## config.mk

```make
export PLATFORM = ihp-sg13g2
export DESIGN_NAME = avst_mc_packet_gen
export DESIGN_NICKNAME = d
export VERILOG_FILES = /design/src/rtl/avst_mc_packet_gen.sv
export SDC_FILE = /design/constraint.sdc
export NUM_CORES = 1
export LEC_CHECK = 0
export BUFFER_PORTS_ARGS = -buffer_cell sg13g2_buf_2
export CORE_ASPECT_RATIO = 1.75
export CORE_UTILIZATION = 62
export CTS_CLUSTER_DIAMETER = 30
export DETAILED_ROUTE_END_ITERATION = 6
export GPL_TIMING_DRIVEN = 0
export PLACE_DENSITY = 0.88
export SYNTH_ARGS = -nofsm -noshare
export SYNTH_HDL_FRONTEND = slang
export SYNTH_SLANG_ARGS = --single-unit
```

## constraint.sdc

```tcl
create_clock -name clk -period 3.1 [get_ports clk]
set_clock_uncertainty 0.2 [all_clocks]
set_input_delay 0.62 -clock clk [delete_from_list [all_inputs] [get_ports clk]]
set_output_delay 0.62 -clock clk [all_outputs]
set_load 0.01 [all_outputs]
```

## src/rtl/avst_mc_packet_gen.sv

```systemverilog
// avst_mc_packet_gen: multi-channel Avalon-ST packet generator (readyLatency 0).
// Each accepted command emits one packet on its channel. Every beat carries the
// channel's 8-bit packet sequence number and the beat index, so a sink-side
// checker can spot drops, reordering and channel mix-ups.
// Optional build macro AVST_GEN_STATS_EN adds stat_clr / stat_beats / stat_stalls.
//
// state | meaning
// IDLE  | cmd_ready high, waiting for a command
// SEND  | streaming beats of the current packet, src_valid held high
module avst_mc_packet_gen #(
    parameter int DATA_W       = 32,
    parameter int NUM_CHANNELS = 4,
    parameter int CHANNEL_W    = 2,
    parameter int LEN_W        = 8
) (
    input  logic                 clk,
    input  logic                 reset_n,
    input  logic                 cmd_valid,
    output logic                 cmd_ready,
    input  logic [CHANNEL_W-1:0] cmd_channel,
    input  logic [LEN_W-1:0]     cmd_len,
    output logic                 src_valid,
    input  logic                 src_ready,
    output logic [DATA_W-1:0]    src_data,
    output logic [CHANNEL_W-1:0] src_channel,
    output logic                 src_startofpacket,
    output logic                 src_endofpacket,
    output logic                 busy,
    output logic                 done,
    output logic                 cmd_err
`ifdef AVST_GEN_STATS_EN
    ,
    input  logic                 stat_clr,
    output logic [31:0]          stat_beats,
    output logic [31:0]          stat_stalls
`endif
);

    typedef enum logic {IDLE, SEND} state_t;

    // One extra bit so a channel count of exactly 2**CHANNEL_W still compares correctly.
    localparam logic [CHANNEL_W:0] NUM_CH = (CHANNEL_W+1)'(NUM_CHANNELS);

    state_t         state;
    logic [LEN_W:0] beat_idx;     // one bit wider than len so a full-length packet cannot wrap
    logic [LEN_W:0] len_q;
    logic [7:0]     seq [NUM_CHANNELS];

    logic           cmd_fire;
    logic           ch_ok;
    logic           xfer;
    logic [LEN_W:0] next_idx;

    assign cmd_fire = cmd_valid && cmd_ready;
    assign ch_ok    = {1'b0, cmd_channel} < NUM_CH;
    assign xfer     = src_valid && src_ready;
    assign next_idx = beat_idx + 1'b1;

    // Packet FSM with all outputs registered; src_valid depends on state only.
    always_ff @(posedge clk or negedge reset_n) begin
        if (!reset_n) begin
            state             <= IDLE;
            cmd_ready         <= 1'b1;
            src_valid         <= 1'b0;
            src_data          <= '0;
            src_channel       <= '0;
            src_startofpacket <= 1'b0;
            src_endofpacket   <= 1'b0;
            busy              <= 1'b0;
            done              <= 1'b0;
            cmd_err           <= 1'b0;
            beat_idx          <= '0;
            len_q             <= '0;
            for (int i = 0; i < NUM_CHANNELS; i++) begin
                seq[i] <= '0;
            end
        end else begin
            done    <= 1'b0;
            cmd_err <= 1'b0;
            case (state)
                IDLE: begin
                    if (cmd_fire) begin
                        if (ch_ok) begin
                            state             <= SEND;
                            cmd_ready         <= 1'b0;
                            busy              <= 1'b1;
                            src_valid         <= 1'b1;
                            src_channel       <= cmd_channel;
                            len_q             <= {1'b0, cmd_len};
                            beat_idx          <= '0;
                            src_data          <= {seq[cmd_channel], {(DATA_W-8){1'b0}}};
                            src_startofpacket <= 1'b1;
                            src_endofpacket   <= (cmd_len == '0);
                        end else begin
                            // Out-of-range channel: drop the command, touch nothing else.
                            cmd_err <= 1'b1;
                        end
                    end
                end
                SEND: begin
                    if (xfer) begin
                        if (src_endofpacket) begin
                            seq[src_channel]  <= seq[src_channel] + 8'd1;
                            state             <= IDLE;
                            cmd_ready         <= 1'b1;
                            busy              <= 1'b0;
                            src_valid         <= 1'b0;
                            done              <= 1'b1;
                            src_startofpacket <= 1'b0;
                            src_endofpacket   <= 1'b0;
                        end else begin
                            beat_idx          <= next_idx;
                            src_data          <= {seq[src_channel], (DATA_W-8)'(next_idx)};
                            src_startofpacket <= 1'b0;
                            src_endofpacket   <= (next_idx == len_q);
                        end
                    end
                end
            endcase
        end
    end

`ifdef AVST_GEN_STATS_EN
    // Saturating beat and stall counters; stat_clr wins over increment.
    always_ff @(posedge clk or negedge reset_n) begin
        if (!reset_n) begin
            stat_beats  <= '0;
            stat_stalls <= '0;
        end else if (stat_clr) begin
            stat_beats  <= '0;
            stat_stalls <= '0;
        end else begin
            if (xfer && (stat_beats != '1)) begin
                stat_beats <= stat_beats + 32'd1;
            end
            if (src_valid && !src_ready && (stat_stalls != '1)) begin
                stat_stalls <= stat_stalls + 32'd1;
            end
        end
    end
`endif

endmodule

```

==> impl_metrics.toml, run 1 <==
[worst_setup_path]
critPathRequiredTime_ns = 3.09
crit_path_start_kind = "input pin"
critPathLaunch = "src_ready"
r2r_setup_slack_ns = 1.16
arrival_ns = 1.94
path_cells = "buf_2, nand3_1, or2_1, inv_1, nand3_1, buf_1, buf_2, buf_1, o21ai_1"
cp_slowest_cell = "or2_1"
r2r-start = "src_channel[0]$_DFFE_PN0P_"
cpLargestDelayFamily = "buffers and inverters"
crit_type = "in -> reg"
cpPeakStageDelay_ns = 0.22
cp_num_buf_inv = 5
critPathMaxFanout = 8
r2r-end = "seq[21]$_DFFE_PN0P_"
cp-end-kind = "flop"
rr_worst_depth = 7

[sta]
period_needed_ns = 1.95
drv_slew = 0
setup-tns-final_ns = 0
rsz0062_at_grt = "no"
drv_fanout = 1
holdWs_ns = 0.0924
tightest_slew_ns = 0.398
period_share_pct = 62.9
relSlewSlack_pct = 84.1
hold_viol = 0
clock.fmax_mhz = 513
finalSetupViolCount = 0

[floorplan]
pin_count = 55
core_um2 = 9690
rows = 34
dieArea_um2 = 18600
die_y_um = 168
initial_utilization_pct = 64.6
n_tap_cell = 0
dieWidth_um = 111

[placement]
detailedPlacementHpwl_mm = 10.6
port_buffers = 36
dpl.cell_count = 416
gp_congestion = 0.465

[logic_synthesis]
ys_seq_area_share_pct = 50.9
synth_cell_type_count = 30
synthTopCellsByArea = "dfrbpq_1, mux4_1, a21oi_1"
synth_top_area_share_pct = 50.9
synth_area_um2 = 6260
yosys_register_bits = 65
synth_ff_type = "dfrbpq_1"
synth.most_common_cell = "dfrbpq_1"
syn_inst = 337
netlist_top_cells_count = "dfrbpq_1, nor2_1, a21oi_1"
synth_area_per_cell_um2 = 18.6
yosys.area.top_type = "dfrbpq_1"
yosysWarningCount = 1

[run]
maxCapViolCount = 0

[clock_tree]
htreeDepth = 4
cts_buffers = 17
cts_sinks = 65
post-cts-setup-buffers = 0
path_clk_slew_ns = 0.03
cts-resized-gates = 0
cts-root-buf = "buf_4"
ctsHoldBuffers = 0
clk_latency_ns = 0.33
clock_path_buffers = 2
cts_tree = "done"

[route]
remaining_drc_errors = 0
routed_wl_mm = 13.6
drtPass1Iterations = 4
first_iter_violations = 315
metal2Wirelength_mm = 7.49
viasPerCell = 6.82
wl_per_cell_um = 30.4
wl_metal3_mm = 4.44
metal4_wirelength_mm = 1.62
ant_nets = 0
vias = 3057

[cells_and_area]
drive_gt1_share_pct = 14.7
fin_nets = 449
n_antenna_cell = 0
syn_to_final_growth_pct = 17.8
fillers = 392
layout.cells.non_filler = 448
utilization_pct = 76.1

[power_and_ir_drop]
p_leak_nw = 199
peakVddDrop_mv = 7.30
powerDensity_nw_per_um2 = 430
finalPower_mw = 3.17

[global_route]
grt_pass1_wl_mm = 21.0
grt_usage_pct = 10.6
grt-ovfl-total = 0
grt_pass1_vias = 2860
grt_max_degree = 17
antenna_found_initial = 0

[min_path]
min_path_cells = 2
worstHoldStart = "src_data[31]$_DFFE_PN0P_"
hp-class = "reg -> reg"
hold-path-endpoint = "src_data[31]$_DFFE_PN0P_"

[run_status]
status = "complete, but fails checks"
violations = "fanout limit"
## routing by layer
layer	vias up	global-route usage [%]	share of wire [%]
Metal2	1412	32.3	55
Metal3	203	11.7	33
Metal4	12	0.944	12
Metal5	-	0	0.53
Metal1	1430	-	-
## worst reg2reg max path: stages, from the launching register on
cell and delay, ns:
dfrbpq_1 0.22, buf_4 0.14, buf_1 0.23, mux4_1 0.24, nand4_1 0.30, nor2_1 0.13
xnor2_1 0.22, a21oi_1 0.13
## layout make-up
class | instances | area [µm²] | area share, %
clock buffers | 17 | 392 | 5.32
flip-flops and latches | 65 | 3180 | 43.2
repair buffers | 64 | 530 | 7.19
clock inverters | 15 | 81.6 | 1.11
plain buffers | 37 | 363 | 4.92
inverters | 7 | 38.1 | 0.517
tie cells | 16 | 116 | 1.58
multi-input cells | 227 | 2670 | 36.2
## cell families after synthesis
kind of cell | share of synthesized area (%)
simple gates | 14.3
compound gates | 11.6
flops | 50.9
buf+inv | 6.41
mux | 13.0
xor+xnor | 3.71
other cells | 0.116
## worst max path at each step
stage                          end  slack [ns]  cells after the start
2_1_floorplan  seq[14]$_DFFE_PN0P_        1.35                      8
3_3_place_gp   seq[29]$_DFFE_PN0P_        1.01                      7
3_5_place_dp   seq[14]$_DFFE_PN0P_        0.85                     10
4_1_cts         seq[3]$_DFFE_PN0P_        1.18                      9
5_1_grt        seq[21]$_DFFE_PN0P_        1.05                      7
6_report        seq[3]$_DFFE_PN0P_        1.15                      9
## registers in the layout (all words and copies together) (netlist names)
register           cells
beat_idx               8
busy                   1
cmd_ready              1
done                   1
len_q                  8
seq                   32
src_channel            2
src_data               9
src_endofpacket        1
src_startofpacket      1
state                  1
## report_power, final
part	switching, mW	internal, mW
sequential	0.143	1.50
clock	0.251	0.403
combinational	0.430	0.447
total	0.824	2.35
## metrics by stage
stage	cell area [µm²]	worst slack, ns
final	7370	1.15
after global routing	7370	1.05
after CTS	7370	1.18
after detailed placement	6900	0.853
after global placement	6690	1.01
after floorplan	6370	1.35
## layout by cell type (no fill, tap or decap), drive strengths merged
cell / n
and4: 1
and2: 2
inv: 22
and3: 2
nor2: 39
xnor2: 9
tielo: 16
mux2: 11
nand2: 27
nor3: 5
a21oi: 36
mux4: 16
nor2b: 11
xor2: 7
a21o: 6
nand3: 8
nand2b: 3
nand4: 4
or2: 1
dfrbpq: 65
o21ai: 34
a221oi: 1
nor4: 4
buf: 118
No activity file was read; power rests on OpenSTA's default activity.
==> run 2: changes to the inputs <==
CORE_UTILIZATION = 57   (was 62)
PLACE_DENSITY = 0.82   (was 0.88)
clock period = 1.8 ns   (was 3.1 ns; I/O delays follow)
==> impl_metrics.toml, run 2 (same netlist as run 1, synthesis figures left out) <==
[global_route]
grt_usage_pct = 9.31
grt_max_degree = 17
antenna_found_initial = 0
grt-ovfl-total = 0
grt_pass1_wl_mm = 20.0
grt_pass1_vias = 2792

[worst_setup_path]
r2r_setup_slack_ns = 0.09
crit_type = "in -> reg"
cp-end-kind = "flop"
critPathMaxFanout = 8
arrival_ns = 1.72
critPathRequiredTime_ns = 1.79
crit_path_start_kind = "input pin"

[route]
ant_nets = 0
metal2Wirelength_mm = 7.72
wl_per_cell_um = 28.3
viasPerCell = 6.53
wl_metal3_mm = 4.26
metal4_wirelength_mm = 1.24
vias = 3054
remaining_drc_errors = 0
first_iter_violations = 233
routed_wl_mm = 13.2
drtPass1Iterations = 5

[floorplan]
rows = 36
dieArea_um2 = 19800
die_y_um = 174
initial_utilization_pct = 58.4
dieWidth_um = 114
n_tap_cell = 0
core_um2 = 10700
pin_count = 55

[clock_tree]
cts_buffers = 17
cts_tree = "done"
htreeDepth = 4
path_clk_slew_ns = 0.03
clock_path_buffers = 2
cts-root-buf = "buf_4"
cts_sinks = 65
clk_latency_ns = 0.33

[sta]
period_share_pct = 96.0
tightest_slew_ns = 0.372
drv_fanout = 1
finalSetupViolCount = 0
hold_viol = 0
period_needed_ns = 1.73
drv_slew = 0
relSlewSlack_pct = 85.2
clock.fmax_mhz = 579

[min_path]
hp-class = "in -> reg"

[power_and_ir_drop]
powerDensity_nw_per_um2 = 723
finalPower_mw = 5.48
peakVddDrop_mv = 4.51
p_leak_nw = 251

[run_status]
status = "complete, but fails checks"
violations = "fanout limit"

[cells_and_area]
drive_gt1_share_pct = 16.7
syn_to_final_growth_pct = 21.1
mostFrequentLayoutCell = "dfrbpq_1"
n_antenna_cell = 0
top_register = "seq"
top_regs = "seq: 32 flops, src_data: 9 flops"
fin_nets = 469
largest_reg_flops = 32
layout_common_cells = "dfrbpq_1, buf_1, buf_2, a21oi_1, nor2_1"
layout.cells.non_filler = 468

[placement]
port_buffers = 36
dpl.cell_count = 416
detailedPlacementHpwl_mm = 10.3
gp_congestion = 0.455

[run]
maxCapViolCount = 0
## run 2: cell count changes in the layout (fill, tap and decap cells not counted), sizes merged
| cell | change |
|---|---|
| buf | +17 |
| dlygate4sd3 | +3 |
## run 2: through the flow
stage	TNS (ns)	utilization (%)	hold slack, ns	setup slack (ns)	area (µm²)
finish	0	70.7	0.0297	0.0718	7580
global route	-0.00723	70.7	0.00465	-0.00682	7580
CTS	0	69.0	0.0103	0.0104	7400
detailed placement	-4.12	64.4	0.0825	-0.183	6900
global placement	0	62.5	0.0731	0.0122	6690
floorplan	0	-	0.0723	0.310	6370
## run 2: power by group
group / total, mW / internal (mW) / switching (mW)
combinational: 1.54 / 0.804 / 0.739
clock: 1.12 / 0.694 / 0.425
sequential: 2.82 / 2.58 / 0.237
## run 2: layout make-up
cell class	instances	area, µm²
Multi-Input combinational cell	227	2670
Tie cell	16	116
Clock buffer	17	392
Timing Repair Buffer	84	728
Sequential cell	65	3180
Inverter	7	38.1
Buffer	37	365
Fill cell	460	3130
Clock inverter	15	81.6
## run 2: worst max-delay path: stages
cell and delay [ns]:
dlygate4sd3_1 0.38, buf_2 0.09, nor2b_1 0.09, and2_1 0.09, buf_2 0.12, nor2_2 0.17
buf_1 0.14, buf_2 0.14, nand2_1 0.09, o21ai_1 0.06
## run 2: repair_timing
action | CTS | global route
setup endpoints to repair | 28 | 37
gates resized for setup | 1 | 10
hold endpoints to repair | 0 | 3
hold buffers | 0 | 3
pin swaps | 2 | 5
setup buffers | 2 | 15
gates cloned | 0 | 0
## run 2: routing by layer
metal / global-route usage (%) / part of all wire [%]
Metal5: 0 / 0.14
Metal4: 0.933 / 9.3
Metal3: 10.1 / 32
Metal2: 27.9 / 58
## run 2: path summary, 6_finish.rpt
kind	from	end	depth (start not counted)
max in group asynchronous	reset_n	len_q[4]$_DFFE_PN0P_	4
min reg2reg	src_data[30]$_DFFE_PN0P_	src_data[30]$_DFFE_PN0P_	2
max reg2reg	src_channel[1]$_DFFE_PN0P_	seq[23]$_DFFE_PN0P_	9
min	cmd_len[7]	len_q[7]$_DFFE_PN0P_	2
max	cmd_valid	src_data[24]$_DFFE_PN0P_	10
min in group asynchronous	reset_n	seq[6]$_DFFE_PN0P_	3
